==> config.mk <==
export PLATFORM = ihp-sg13g2
export DESIGN_NAME = btn_sample_ctrl
export DESIGN_NICKNAME = d
export VERILOG_FILES = /design/src/rtl/btn_sample_ctrl.sv
export SDC_FILE = /design/constraint.sdc
export NUM_CORES = 1
export LEC_CHECK = 0
export ABC_AREA = 1
export BUFFER_PORTS_ARGS = -buffer_cell sg13g2_buf_2
export CORE_MARGIN = 20
export CORE_UTILIZATION = 45
export CTS_CLUSTER_SIZE = 5
export DETAILED_ROUTE_END_ITERATION = 12
export HOLD_SLACK_MARGIN = 0.12
export SLEW_MARGIN = 20
export SYNTH_ARGS = -nofsm -noshare
export SYNTH_HDL_FRONTEND = slang
export SYNTH_SLANG_ARGS = --single-unit
==> constraint.sdc <==
create_clock -name clk -period 2 [get_ports clk]
set_clock_uncertainty 0.15 [all_clocks]
set_input_delay 0.2 -clock clk [delete_from_list [all_inputs] [get_ports clk]]
set_output_delay 0.2 -clock clk [all_outputs]
set_load 0.01 [all_outputs]
==> src/rtl/btn_sample_ctrl.sv <==
// Button sampling controller: gates the 128 Hz divider, turns its output into a sample tick,
// debounces N buttons on that tick and produces press and auto-repeat pulses.
module btn_sample_ctrl #(
    parameter int N_BTN        = 4,
    parameter int STABLE_TICKS = 3,
    parameter int REPEAT_DELAY = 64,
    parameter int REPEAT_RATE  = 16,
    parameter int IDLE_TICKS   = 255
) (
    input  logic             clk,
    input  logic             rst,
    input  logic [N_BTN-1:0] btn_raw,
    input  logic             div_out,
    output logic             div_enable,
    output logic [N_BTN-1:0] held,
    output logic [N_BTN-1:0] press,
    output logic [N_BTN-1:0] rpt,
    output logic             busy
);
    localparam logic [3:0] STABLE_C = 4'(STABLE_TICKS);
    localparam logic [7:0] DELAY_C  = 8'(REPEAT_DELAY);
    localparam logic [7:0] RELOAD_C = 8'(REPEAT_DELAY - REPEAT_RATE);
    localparam logic [7:0] IDLE_C   = 8'(IDLE_TICKS);

    typedef enum logic [1:0] {IDLE, WAKE, RUN} state_t;

    state_t           state_reg, state_next;
    logic [N_BTN-1:0] btn_meta_reg, btn_s_reg;
    logic             div_meta_reg, div_s_reg, div_prev_reg;
    logic             div_enable_reg, busy_reg;
    logic [N_BTN-1:0] held_reg, held_next;
    logic [N_BTN-1:0] press_reg, press_next;
    logic [N_BTN-1:0] rpt_reg, rpt_next;
    logic [N_BTN-1:0] accept, cnt_nz;
    logic [3:0]       cnt_reg  [N_BTN];
    logic [3:0]       cnt_next [N_BTN];
    logic [7:0]       rep_cnt_reg, rep_cnt_next;
    logic [7:0]       idle_cnt_reg, idle_cnt_next;
    logic             tick, sample, quiet, held_changed, to_idle;

    // div_prev_reg is held low while parked, so only ticks of an enabled divider count.
    assign tick   = div_enable_reg & div_s_reg & ~div_prev_reg;
    assign sample = tick & ((state_reg == WAKE) | (state_reg == RUN));

    genvar gi;
    generate
        for (gi = 0; gi < N_BTN; gi = gi + 1) begin : g_btn
            logic differs;
            logic stable_hit;
            assign differs     = btn_s_reg[gi] ^ held_reg[gi];
            assign stable_hit  = (cnt_reg[gi] + 4'd1) == STABLE_C;
            assign accept[gi]  = sample & differs & stable_hit;
            assign cnt_next[gi] = !sample ? cnt_reg[gi] :
                                  (!differs || stable_hit) ? 4'd0 : cnt_reg[gi] + 4'd1;
            assign cnt_nz[gi]  = |cnt_next[gi];
        end
    endgenerate

    assign held_next    = held_reg ^ accept;
    assign press_next   = accept & btn_s_reg;
    assign held_changed = |accept;
    assign quiet        = (held_next == '0) && (btn_s_reg == '0) && (cnt_nz == '0);

    // A change of held restarts the repeat timer and suppresses rpt for that tick.
    always_comb begin
        rep_cnt_next = rep_cnt_reg;
        rpt_next     = '0;
        if (sample) begin
            if (held_changed || !$onehot(held_next)) begin
                rep_cnt_next = '0;
            end else if (rep_cnt_reg + 8'd1 == DELAY_C) begin
                rpt_next     = held_next;
                rep_cnt_next = RELOAD_C;
            end else begin
                rep_cnt_next = rep_cnt_reg + 8'd1;
            end
        end
    end

    always_comb begin
        idle_cnt_next = idle_cnt_reg;
        if (sample) begin
            if (!quiet) begin
                idle_cnt_next = '0;
            end else if (idle_cnt_reg != IDLE_C) begin
                idle_cnt_next = idle_cnt_reg + 8'd1;
            end
        end
    end

    always_comb begin
        state_next = state_reg;
        case (state_reg)
            IDLE:    if (btn_s_reg != held_reg) state_next = WAKE;
            WAKE:    if (tick) state_next = RUN;
            RUN:     if (idle_cnt_reg == IDLE_C) state_next = IDLE;
            default: state_next = IDLE;
        endcase
    end

    assign to_idle = (state_reg == RUN) && (state_next == IDLE);

    always_ff @(posedge clk) begin
        if (rst) begin
            state_reg      <= IDLE;
            btn_meta_reg   <= '0;
            btn_s_reg      <= '0;
            div_meta_reg   <= 1'b0;
            div_s_reg      <= 1'b0;
            div_prev_reg   <= 1'b0;
            div_enable_reg <= 1'b0;
            busy_reg       <= 1'b0;
            held_reg       <= '0;
            press_reg      <= '0;
            rpt_reg        <= '0;
            rep_cnt_reg    <= '0;
            idle_cnt_reg   <= '0;
            for (int i = 0; i < N_BTN; i++) cnt_reg[i] <= '0;
        end else begin
            btn_meta_reg   <= btn_raw;
            btn_s_reg      <= btn_meta_reg;
            div_meta_reg   <= div_out;
            div_s_reg      <= div_meta_reg;
            div_prev_reg   <= div_enable_reg ? div_s_reg : 1'b0;
            state_reg      <= state_next;
            div_enable_reg <= (state_next != IDLE);
            busy_reg       <= (state_next != IDLE);
            press_reg      <= press_next;
            rpt_reg        <= rpt_next;
            rep_cnt_reg    <= rep_cnt_next;
            idle_cnt_reg   <= to_idle ? 8'd0 : idle_cnt_next;
            held_reg       <= to_idle ? '0 : held_next;
            for (int i = 0; i < N_BTN; i++) cnt_reg[i] <= to_idle ? 4'd0 : cnt_next[i];
        end
    end

    assign div_enable = div_enable_reg;
    assign busy       = busy_reg;
    assign held       = held_reg;
    assign press      = press_reg;
    assign rpt        = rpt_reg;

endmodule
== Word level (Yosys, flattened, before mapping) ==
Memory sizes are Yosys's and may differ from the RTL's.
Index checks and enable logic that the tools add are counted.

* Equal/unequal tests: 12
* Reduce and logical (&&, ||, !) cells: 28
* Bitwise operators: 26
* Muxes and demuxes: 27
* $add $sub $neg: 9

{| class="wikitable"
|+ Operators with widths
! cell !! number
|-
| $mux 4 || 16
|-
| $mux 8 || 4
|-
| $reduce_or 4->1 || 6
|-
| $add 4x1->4 const B || 4
|-
| $add 8x1->8 const B || 2
|-
| $eq 4x2->1 const B || 4
|-
| $logic_not 4->1 || 3
|-
| $and 1x1->1 || 11
|-
| $eq 8x7->1 const B || 1
|-
| $eq 8x8->1 const B || 1
|-
| $ne 8x8->1 const B || 1
|-
| $mux 2 || 3
|-
| $pmux 2 s3 || 1
|-
| $logic_not 1->1 || 5
|-
| $logic_or 1x1->1 || 5
|-
| $or 1x1->1 || 5
|-
| $add 1x1->2 || 2
|-
| $and 4x4->4 || 1
|-
| $logic_not 2->1 || 2
|-
| $ne 4x4->1 || 1
|-
| $not 1->1 || 4
|-
| $reduce_or 2->1 || 2
|-
| $xor 1x1->1 || 4
|-
| $xor 4x4->4 || 1
|-
| other kinds (9) || 13
|}

* Word-level logic and storage cells: 115
* Bits of input ports: 7
* Memories kept: 1
* Flip-flop bits (word level): 42
* Output and inout port bits: 14
* Memory bits (writable): 16

{| class="wikitable"
|+ Memory list
! name !! words !! width !! rd ports !! clocked after memory_dff !! write ports !! RTL line !! text
|-
| cnt_reg || 4 || 4 || 4 || 0 || 4 || 35 || <nowiki>logic [3:0] cnt_reg [N_BTN];</nowiki>
|}

== Logic depth before layout (Yosys ltp) ==
Gate-level depths: netlist (run 1).

* Depth after elaboration: 12
* Gate-level depth with buffers: 18
* Gate-level depth less buffers: 17

== Worst setup path before layout (run 1) ==
No wires, ideal clock.

* Path kind: flip-flop to flip-flop
* From: register, netlist name busy
* To: register idle_cnt_reg[1]
* Clock period less this slack: 1.743 ns
* Setup time: 0.119 ns
* Path buffers: 2
* Slack: 0.257 ns
* Cell stages (with the launch flop): 18
* Arrival: 1.474 ns
* Required time: 1.731 ns
* Cell sequence: dfrbpq_1 nand2_2 nor2b_2 nand3_1 nand2_2 buf_8 buf_16 nand3_1 nand2_1 nand2_2 nor2_2 nand2_2 nor2_2 nand2_2 nand2_2 nand2_2 nand2_1 nor2b_2

{| class="wikitable"
|+ RTL lines
! element !! RTL line !! text
|-
| end signal, assigned || 131 || <nowiki>idle_cnt_reg <= to_idle ? 8'd0 : idle_cnt_next;</nowiki>
|-
| end, declared || 38 || <nowiki>logic [7:0] idle_cnt_reg, idle_cnt_next;</nowiki>
|}

==> out/results.md, run 1 <==
| Stage | Quantity | This run |
|:---|:---|:---|
| outcome | Run status | complete, but fails checks |
| outcome | Failing checks | fanout limit |
| clock network | Maximum buffer depth of the clock tree | 2 |
| grt | Number of global-route vias before repair | 2698 |
| place | Routability congestion estimate from global placement | 0.500 |
| yosys | Commonest cells post-synth | nand2_1 (91), dfrbpq_1 (58), nor2_1 (50) |
| worst hold path | Origin of the worst min-delay path | div_meta_reg$_SDFF_PP0_ |
| sta | Relative slew margins | 89.6% |
| pwr | Ratio of total power to cell area | 372 nW/um^2 |
| sta | Final worst path period need | 1.90 ns |
| cells and area | Final Instance Count excl. Fillers | 526 |
| clock network | Number of clock sinks | 58 |
| sta | Max Slew Vio Count | 0 |
| grt | Global route total overflow | 0 |
| clock network | Later-pin clock latency in the skew report | 0.33 ns |
| pwr | Total power of the final layout | 2640 uW |
| yosys | Most common cell in the netlist | nand2_1 |
| die | DIE AREA | 23100 sq um |
| clock network | TritonCTS clock tree | done |
| die | Die width | 152 um |
| clock network | TritonCTS buffer count | 17 |
| routing | Average wire per cell in the routed design | 18.0 um |
| place | Detailed Place HPWL | 7.27 mm |
| grt | Initial antenna violation count | 0 |
| pwr | P_leak | 0.330 uW |
| yosys | Cell taking the most area after synthesis | dfrbpq_1 |
| die | Initial Util | 47.8% |
| critical path | Worst reg2reg path startpoint | busy$_SDFF_PP0_ |
| routing | ANT nets after route | 0 |
| sta | Hold_ws | 0.123 ns |
| die | Height of the chip | 152 um |
| clock network | Total number of H-tree levels | 4 |
| critical path | Destination of the worst register-to-register timing path | rpt[3]$_SDFF_PP0_ |
| critical path | Worst path arrival time | 1.93 ns |
| place | IO buf count | 20 |
| flow run | Max-Cap Viols | 0 |
| critical path | Worst setup path class | reg -> reg |
| yosys | Share of the synthesized area in the top cell type | 50.5% |
| sta | Maximum frequency from static timing analysis | 527 MHz |
| yosys | Top cells by area in the synthesized netlist | dfrbpq_1 (50%), nand2_1 (12%), nor2_1 (6.4%), nand3_1 (4.8%), inv_1 (4.3%) |
| clock network | Clock slew at reported path FFs | 0.03 ns |
| routing | Detailed-route DRC error count | 0 |
| critical path | Maximum net fanout on the critical path | 5 |
| routing | Number of vias in the routed layout | 2606 |
| yosys | Main flop type after synthesis | dfrbpq_1 |
| place | Dpl ws | 0.0762 ns |
| cells and area | Final net count | 529 |
| cells and area | Share of post-route cells with drive strength above 1 | 14.6% |
| sta | Period Utilization, post-route | 94.9% |
| die | Placement Rows | 28 |
| critical path | Crit path launch type | flop |
| critical path | Critical path data required time | 2.03 ns |
| worst hold path | Worst Hold Depth | 1 |
| yosys | Number of warnings issued by yosys | 1 |
| worst hold path | Worst min-delay path class | reg -> reg |
| sta | Setup violations, final | 0 |
| routing | Via density | 4.95 |
| routing | Detailed-route wire length | 9.48 mm |
| cells and area | Number of flip-flops under the largest register name | 16 |
| sta | Pin slew with the least headroom to its limit | 0.262 ns |
| place | Dpl cells | 475 |
| clock network | CTS Root Cell | buf_4 |
| yosys | Post-synthesis instance area | 5630 sq um |
| cells and area | Relative area change from synthesis to final layout | 26.0% |
| critical path | Flop2flop setup slack | 0.10 ns |
| die | Tap cell instance count | 0 |
| yosys | Mean Syn Cell Area | 14.5 sq um |
| critical path | Depth of the most critical reg-to-reg path | 14 |
| grt | Total track usage | 6.01% |
| die | Io pins | 21 |
| yosys | Number of register bits inferred by synthesis | 58 |
| sta | Final count of hold timing violations | 0 |
| routing | DRC marker count from the first detailed-route iteration | 104 |
| sta | Pins over their fanout limit | 1 |
| cells and area | Number of inserted diodes | 0 |
| critical path | Category of the worst setup path capture point | flop |
| yosys | Number of instances in the synthesized netlist | 388 |
| routing | Detailed-routing iteration count for the pre-antenna-repair pass | 4 |
| yosys | Number of distinct standard cells referenced by the synthesized netlist | 26 |
| worst hold path | Hold Crit Endpoint | div_s_reg$_SDFF_PP0_ |
| grt | Maximum number of pins on one net before global-route repair | 17 |
| yosys | Fraction of the yosys area taken by sequential cells | 50.5% |
| sta | Post-route setup slack | 0.102 ns |
| die | Core area | 11800 sq um |
| pwr | Worst vdd ir | 10000 uV |
| grt | First-pass GRT wire length | 15.7 mm |
-- timing repair --
item,CTS,global route
hold buffers,15,0
gates resized for setup,0,12
endpoints found under the setup margin,0,13
setup buffers,0,13
hold endpoints to repair,22,0
-- final cells by class --
type | count | area (sq um)
tie cells | 58 | 421
multi-input cells | 274 | 2420
clock buffers | 17 | 392
flip-flops and latches | 58 | 2840
fillers | 653 | 4690
repair buffers | 67 | 737
clock inverters | 6 | 32.7
inverters | 46 | 254
-- layer usage --
metal   routed length (um)  global-route usage, %  vias to the layer above
Metal1                   -                      -                     1471
Metal2                5240                   15.0                     1097
Metal3                4090                   9.63                       38
Metal4                 146                      0                        0
Metal5                   0                      0                        -
-- cell families after synthesis --
family | share of synthesized area, %
and+or+nand+nor | 35.1
DFF | 50.5
buffers and inverters | 6.96
AOI/OAI and AO/OA | 3.29
xor gates and xnor gates | 4.12
other | 0.129
-- metrics by stage --
step,utilization [%],area [sq um],setup TNS (ns)
global placement,53.2,6270,0
finish,60.2,7100,0
detailed placement,53.2,6270,0
global route,60.2,7100,-0.0326
CTS,58.9,6940,0
floorplan,-,6050,0
-- worst max-delay path by stage --
stage	to	slack [ns]	depth (start not counted)	startpoint
2_1_floorplan	idle_cnt_reg[1]$_SDFFE_PP0P_	0.26	17	busy$_SDFF_PP0_
3_3_place_gp	idle_cnt_reg[1]$_SDFFE_PP0P_	0.09	17	busy$_SDFF_PP0_
3_5_place_dp	idle_cnt_reg[2]$_SDFFE_PP0P_	0.08	17	busy$_SDFF_PP0_
4_1_cts	idle_cnt_reg[6]$_SDFFE_PP0P_	0.05	16	busy$_SDFF_PP0_
5_1_grt	rpt[3]$_SDFF_PP0_	-0.01	13	busy$_SDFF_PP0_
6_report	rpt[3]$_SDFF_PP0_	0.10	14	busy$_SDFF_PP0_
-- worst max-delay path: stages, from the launching register on --
cell	delay (ns)
dfrbpq_2	0.20
nand2_2	0.06
nor2b_2	0.06
buf_2	0.09
nand2_2	0.07
nand2_2	0.09
buf_1	0.09
nand3_1	0.14
xnor2_1	0.16
nor2_2	0.09
xor2_1	0.14
nand2_1	0.10
nor2_2	0.09
nand2_2	0.10
nor3_1	0.12
-- power breakdown --
group	total, uW	switching, uW	internal [uW]
Sequential	1590	6.16	1590
Clock	942	331	610
Combinational	102	53.7	47.7
Total	2640	391	2250
-- cells in the final DEF (no fill, tap or decap), drive strengths merged --
cell         count
nor2            53
nand2b           3
a21o             1
buf             69
tiehi           58
a21oi           10
nand2          100
nor3            11
dfrbpq          58
nor2b           30
nand3           30
and2             1
nand4            8
xnor2           10
nor4             1
xor2             6
dlygate4sd3     15
o21ai            9
inv             52
nand3b           1
No activity file was read; power rests on OpenSTA's default activity.
==> run 2, diff against run 1 <==
--- a/config.mk
+++ b/config.mk
@@ -6,11 +6,11 @@
 export NUM_CORES = 1
 export LEC_CHECK = 0
 export ABC_AREA = 1
-export BUFFER_PORTS_ARGS = -buffer_cell sg13g2_buf_2
 export CORE_MARGIN = 20
 export CORE_UTILIZATION = 45
 export CTS_CLUSTER_SIZE = 5
 export DETAILED_ROUTE_END_ITERATION = 12
+export DONT_BUFFER_PORTS = 1
 export HOLD_SLACK_MARGIN = 0.12
 export SLEW_MARGIN = 20
 export SYNTH_ARGS = -nofsm -noshare
==> out/results.md, run 2 (synthesized netlist as in run 1, its figures left out) <==
| Stage | Quantity | This run |
|:---|:---|:---|
| grt | Number of global-route vias before repair | 2603 |
| worst hold path | Worst min-delay path class | reg -> reg |
| pwr | Seq pwr share | 60.4% |
| clock network | CTS Root Cell | buf_4 |
| routing | Via density | 5.12 |
| critical path | Worst setup path class | reg -> reg |
| critical path | Depth of the most critical reg-to-reg path | 16 |
| grt | Initial antenna violation count | 0 |
| clock network | Number of clock sinks | 58 |
| die | Initial Util | 47.8% |
| place | Area of placed instances | 6090 sq um |
| sta | Hold_ws | 0.116 ns |
| clock network | TritonCTS clock tree | done |
| cells and area | Commonest cells after routing, fill and taps aside | nand2_1 (90), dfrbpq_1 (58), tiehi (58) |
| cells and area | Relative area change from synthesis to final layout | 21.3% |
| critical path | Destination of the worst register-to-register timing path | idle_cnt_reg[1]$_SDFFE_PP0P_ |
| critical path | Flop2flop setup slack | 0.13 ns |
| pwr | Combinational cell fraction of total power | 3.4% |
| cells and area | Number of flip-flops under the largest register name | 16 |
| pwr | Fraction of power spent switching nets | 15.2% |
| place | Routability congestion estimate from global placement | 0.497 |
| clock network | Total number of H-tree levels | 4 |
| die | Tap cell instance count | 0 |
| grt | First-pass GRT wire length | 15.2 mm |
| sta | Maximum frequency from static timing analysis | 533 MHz |
| sta | Setup violations, final | 0 |
| die | Height of the chip | 152 um |
| sta | Sum of negative setup slack | 0 ns |
| cells and area | Most frequent standard cell in the layout excluding fill and tap cells | nand2_1 |
| cells and area | Final net count | 506 |
| sta | RSZ-0062 raised after global routing | true |
| cells and area | Final Instance Area | 6830 sq um |
| worst hold path | Worst Hold Depth | 1 |
| die | DIE AREA | 23100 sq um |
| routing | Detailed-route DRC error count | 0 |
| outcome | Failing checks | fanout limit |
| routing | Detailed-route wire length | 9.61 mm |
| place | Detailed Place HPWL | 7.10 mm |
| pwr | P_leak | 0.341 uW |
| routing | Average wire per cell in the routed design | 19.1 um |
| pwr | Ratio of total power to cell area | 386 nW/um^2 |
| flow run | Max-Cap Viols | 0 |
| critical path | Crit path launch type | flop |
| sta | Relative slew margins | 88.8% |
| routing | DRC marker count from the first detailed-route iteration | 127 |
| clock network | Maximum buffer depth of the clock tree | 2 |
| clock network | TritonCTS buffer count | 17 |
| critical path | Maximum net fanout on the critical path | 7 |
| pwr | Switching power total | 401 uW |
| pwr | Internal power consumption | 2230 uW |
| pwr | Part of the total power dissipated in the clock network | 36.2% |
| sta | Pins over their fanout limit | 1 |
| clock network | Later-pin clock latency in the skew report | 0.33 ns |
| sta | Max Slew Vio Count | 0 |
| grt | Total track usage | 5.86% |
| critical path | Worst reg2reg path startpoint | busy$_SDFF_PP0_ |
| routing | ANT nets after route | 0 |
| critical path | Critical path data required time | 2.06 ns |
| place | IO buf count | 0 |
| sta | Final worst path period need | 1.87 ns |
| sta | Pin slew with the least headroom to its limit | 0.280 ns |
| cells and area | Number of inserted diodes | 0 |
| sta | Final count of hold timing violations | 0 |
| clock network | Clock slew at reported path FFs | 0.03 ns |
| pwr | Worst vdd ir | 5310 uV |
| outcome | Run status | complete, but fails checks |
| die | Placement Rows | 28 |
| routing | Number of vias in the routed layout | 2575 |
| critical path | Worst path arrival time | 1.94 ns |
| worst hold path | Origin of the worst min-delay path | div_meta_reg$_SDFF_PP0_ |
| die | Die width | 152 um |
| worst hold path | Hold Crit Endpoint | div_s_reg$_SDFF_PP0_ |
| die | Core area | 11800 sq um |
| routing | Detailed-routing iteration count for the pre-antenna-repair pass | 4 |
| cells and area | Share of post-route cells with drive strength above 1 | 10.9% |
| die | Io pins | 21 |
| critical path | Category of the worst setup path capture point | flop |
| sta | Period Utilization, post-route | 93.7% |
| grt | Global route total overflow | 0 |
| grt | Maximum number of pins on one net before global-route repair | 22 |
## run 2: cell count changes in the layout (fill, tap and decap cells not counted), sizes merged
cell and change:
buf -18, dlygate4sd3 -5
## run 2: metal layers
layer,track usage (%),wire [um]
Metal4,0,200
Metal3,9.05,4030
Metal2,15.1,5370
Metal5,0,0
## run 2: power groups by stage
| stage | clock network [uW] | registers (uW) | logic [uW] |
|---|---|---|---|
| final | 954 | 1590 | 89.4 |
| after detailed placement | 0 | 1610 | 68.9 |
| after global placement | 0 | 1610 | 68.2 |
| after floorplan | 0 | 1610 | 56.5 |
| after CTS | 973 | 1590 | 84.5 |
| after global routing | 1030 | 1590 | 100 |
## run 2: repair_timing
| action | 4_1_cts | 5_1_grt |
|---|---|---|
| hold buffers | 10 | 0 |
| endpoints found under the hold margin | 35 | 0 |
| endpoints found under the setup margin | 5 | 14 |
| setup buffers | 0 | 10 |
| resized for setup | 1 | 13 |
| pin swaps | 0 | 5 |
## run 2: cell type report
cell class / instances / area, sq um
Sequential cell: 58 / 2840
Inverter: 46 / 258
Fill cell: 650 / 4960
Timing Repair Buffer: 44 / 466
Multi-Input combinational cell: 274 / 2420
Clock inverter: 6 / 32.7
Tie cell: 58 / 421
Clock buffer: 17 / 392
## run 2: worst max-delay path by stage
| stage | slack, ns | end | start |
|---|---|---|---|
| after floorplan | 0.26 | idle_cnt_reg[1]$_SDFFE_PP0P_ | busy$_SDFF_PP0_ |
| after global placement | 0.02 | idle_cnt_reg[3]$_SDFFE_PP0P_ | state_reg[1]$_SDFF_PP0_ |
| after detailed placement | 0.01 | idle_cnt_reg[2]$_SDFFE_PP0P_ | state_reg[1]$_SDFF_PP0_ |
| after CTS | 0.02 | idle_cnt_reg[1]$_SDFFE_PP0P_ | state_reg[1]$_SDFF_PP0_ |
| after global routing | -0.06 | idle_cnt_reg[1]$_SDFFE_PP0P_ | busy$_SDFF_PP0_ |
| final | 0.13 | idle_cnt_reg[1]$_SDFFE_PP0P_ | busy$_SDFF_PP0_ |
## run 2: critical path: stages (launching register included)
cell and delay (ns):
dfrbpq_1 0.19, nand2_2 0.06, nor2b_2 0.09, nand3_1 0.13, nand2_2 0.10, buf_4 0.13
buf_4 0.11, o21ai_1 0.05, nand2_1 0.06, nand2_1 0.05, nor2_1 0.08, nand2_1 0.07
nor2b_2 0.08, buf_2 0.13, nand4_1 0.10, nand2_1 0.07, nor2b_2 0.10
## run 2: per-stage QoR
step           total power [uW]  instances  utilization (%)  setup slack [ns]
6_report                   2640        503             58.0             0.125
5_1_grt                    2720        503             58.0           -0.0569
4_1_cts                    2650        491             56.6            0.0164
3_5_place_dp               1680        458             51.6            0.0110
3_3_place_gp               1680        458             51.6            0.0153
2_1_floorplan              1660        445                -             0.257
==> run 3, diff against run 2 <==
--- a/config.mk
+++ b/config.mk
@@ -8,6 +8,7 @@
 export ABC_AREA = 1
 export CORE_MARGIN = 20
 export CORE_UTILIZATION = 45
+export CTS_BUF_LIST = sg13g2_buf_8
 export CTS_CLUSTER_SIZE = 5
 export DETAILED_ROUTE_END_ITERATION = 12
 export DONT_BUFFER_PORTS = 1
==> out/results.md, run 3 (synthesized netlist as in run 1, its figures left out) <==
| Stage | Quantity | This run |
|:---|:---|:---|
| die | Die width | 152 um |
| cells and area | Final net count | 507 |
| sta | Maximum frequency from static timing analysis | 534 MHz |
| outcome | Run status | complete, but fails checks |
| sta | Pins over their fanout limit | 1 |
| critical path | Standard cell with the maximum stage delay on the critical path | dfrbpq_1 |
| die | Core area | 11800 sq um |
| cells and area | Number of inserted filler cells in the final layout | 649 |
| routing | DRC marker count from the first detailed-route iteration | 176 |
| place | Area of placed instances | 6090 sq um |
| clock network | CTS Root Cell | buf_8 |
| critical path | CP startpoint | busy$_SDFF_PP0_ |
| routing | Via density | 5.11 |
| cells and area | Most frequent standard cell in the layout excluding fill and tap cells | nand2_1 |
| critical path | Crit path launch type | flop |
| routing | Detailed-route wire length | 9.62 mm |
| critical path | Flop2flop setup slack | 0.13 ns |
| place | Detailed Place HPWL | 7.10 mm |
| grt | Initial antenna violation count | 0 |
| clock network | TritonCTS buffer count | 17 |
| sta | Sum of negative setup slack | 0 ns |
| critical path | Capturing element of the worst setup path | idle_cnt_reg[1]$_SDFFE_PP0P_ |
| grt | First-pass GRT wire length | 15.2 mm |
| sta | Setup violations, final | 0 |
| grt | Number of global-route vias before repair | 2599 |
| clock network | Number of clock sinks | 58 |
| place | IO buf count | 0 |
| grt | Maximum number of pins on one net before global-route repair | 22 |
| flow run | Max-Cap Viols | 0 |
| die | DIE AREA | 23100 sq um |
| critical path | Cell family with the largest share of critical-path delay | simple AND/OR/NAND/NOR gates |
| die | Io pins | 21 |
| critical path | Ordered list of cells on the worst path | nand2_2, nor2b_2, nand3_1, nand2_2, buf_2, nand2_2, nand2_1, nand2_1, nor2_1, nand3_1, nor2_2, buf_2, nand4_1, nand2_1, nor2b_2 |
| routing | Average wire per cell in the routed design | 19.1 um |
| sta | Pin slew with the least headroom to its limit | 0.281 ns |
| place | Routability congestion estimate from global placement | 0.497 |
| critical path | Depth of the most critical reg-to-reg path | 15 |
| critical path | Worst setup path class | reg -> reg |
| pwr | Ratio of total power to cell area | 387 nW/um^2 |
| critical path | Count of buffer and inverter cells on the critical path | 2 |
| critical path | Critical path data required time | 1.95 ns |
| pwr | Worst vdd ir | 5280 uV |
| outcome | Failing checks | fanout limit |
| clock network | Clock slew at reported path FFs | 0.03 ns |
| sta | Max Slew Vio Count | 0 |
| clock network | Later-pin clock latency in the skew report | 0.23 ns |
| routing | ANT nets after route | 0 |
| clock network | Maximum buffer depth of the clock tree | 2 |
| grt | Total track usage | 5.89% |
| die | Height of the chip | 152 um |
| cells and area | Relative area change from synthesis to final layout | 21.6% |
| cells and area | Number of flip-flops under the largest register name | 16 |
| critical path | Levels on crit path | 15 |
| grt | Global route total overflow | 0 |
| critical path | Destination of the worst register-to-register timing path | idle_cnt_reg[1]$_SDFFE_PP0P_ |
| cells and area | Commonest cells after routing, fill and taps aside | nand2_1 (90), dfrbpq_1 (58), tiehi (58) |
| die | Placement Rows | 28 |
| cells and area | Share of post-route cells with drive strength above 1 | 10.9% |
| worst hold path | Worst min-delay path class | reg -> reg |
| clock network | TritonCTS clock tree | done |
| place | Dpl ws | 0.0110 ns |
| sta | Relative slew margins | 88.8% |
| cells and area | Area of combinational cells with multiple inputs | 2420 sq um |
| pwr | P_leak | 0.341 uW |
| critical path | Worst reg2reg path startpoint | busy$_SDFF_PP0_ |
| critical path | Maximum net fanout on the critical path | 8 |
| die | Tap cell instance count | 0 |
| clock network | Total number of H-tree levels | 4 |
| critical path | Worst path arrival time | 1.82 ns |
| routing | Number of vias in the routed layout | 2575 |
| routing | Detailed-routing iteration count for the pre-antenna-repair pass | 4 |
| critical path | Category of the worst setup path capture point | flop |
| sta | Final worst path period need | 1.87 ns |
| critical path | Biggest cell delay along the critical path | 0.19 ns |
| sta | RSZ-0062 raised after global routing | true |
| sta | Post-route setup slack | 0.128 ns |
| sta | Final count of hold timing violations | 0 |
| routing | Detailed-route DRC error count | 0 |
| die | Initial Util | 47.8% |
| cells and area | Final Instance Area | 6850 sq um |
| sta | Period Utilization, post-route | 93.6% |
| cells and area | Number of inserted diodes | 0 |
| cells and area | Register area | 2840 sq um |
run 3: report_power, final:
group	internal [uW]	switching [uW]
Combinational	36.8	52.7
Clock	625	340
Sequential	1590	5.66
Total	2250	398
run 3: routing by layer:
metal | vias to the layer above | track usage, % | routed length, um
Metal1 | 1425 | - | -
Metal2 | 1082 | 15.3 | 5110
Metal3 | 68 | 9.05 | 4080
Metal4 | 0 | 0 | 441
Metal5 | - | 0 | 0
run 3: cell type report:
type,count,area share [%]
Sequential cell,58,41.5
Timing Repair Buffer,45,6.92
Clock buffer,17,5.86
Tie cell,58,6.15
Inverter,46,3.76
Clock inverter,6,0.477
Multi-Input combinational cell,274,35.3
run 3: worst min-delay path by stage:
stage | startpoint | slack [ns] | endpoint | cells past startpoint
after floorplan | btn_meta_reg[0]$_SDFF_PP0_ | 0.1 | btn_s_reg[0]$_SDFF_PP0_ | 1
after global placement | btn_meta_reg[3]$_SDFF_PP0_ | 0.1 | btn_s_reg[3]$_SDFF_PP0_ | 1
after detailed placement | btn_meta_reg[1]$_SDFF_PP0_ | 0.1 | btn_s_reg[1]$_SDFF_PP0_ | 1
after CTS | div_meta_reg$_SDFF_PP0_ | 0.12 | div_s_reg$_SDFF_PP0_ | 1
after global routing | div_meta_reg$_SDFF_PP0_ | 0.12 | div_s_reg$_SDFF_PP0_ | 1
final | div_meta_reg$_SDFF_PP0_ | 0.11 | div_s_reg$_SDFF_PP0_ | 1
run 3: through the flow:
stage / utilization (%) / power, uW / hold WS (ns) / std cells
after floorplan: - / 1660 / 0.0964 / 445
after global placement: 51.6 / 1680 / 0.0959 / 458
after detailed placement: 51.6 / 1680 / 0.0992 / 458
after CTS: 56.7 / 2670 / 0.122 / 491
after global routing: 58.1 / 2740 / 0.123 / 504
final: 58.1 / 2650 / 0.110 / 504
run 3: what timing repair did:
action / 4_1_cts / 5_1_grt
resized for setup: 1 / 13
hold buffers: 10 / 0
endpoints found under the hold margin: 30 / 0
setup buffers: 0 / 10
pin swaps: 0 / 5
setup endpoints to repair: 4 / 14
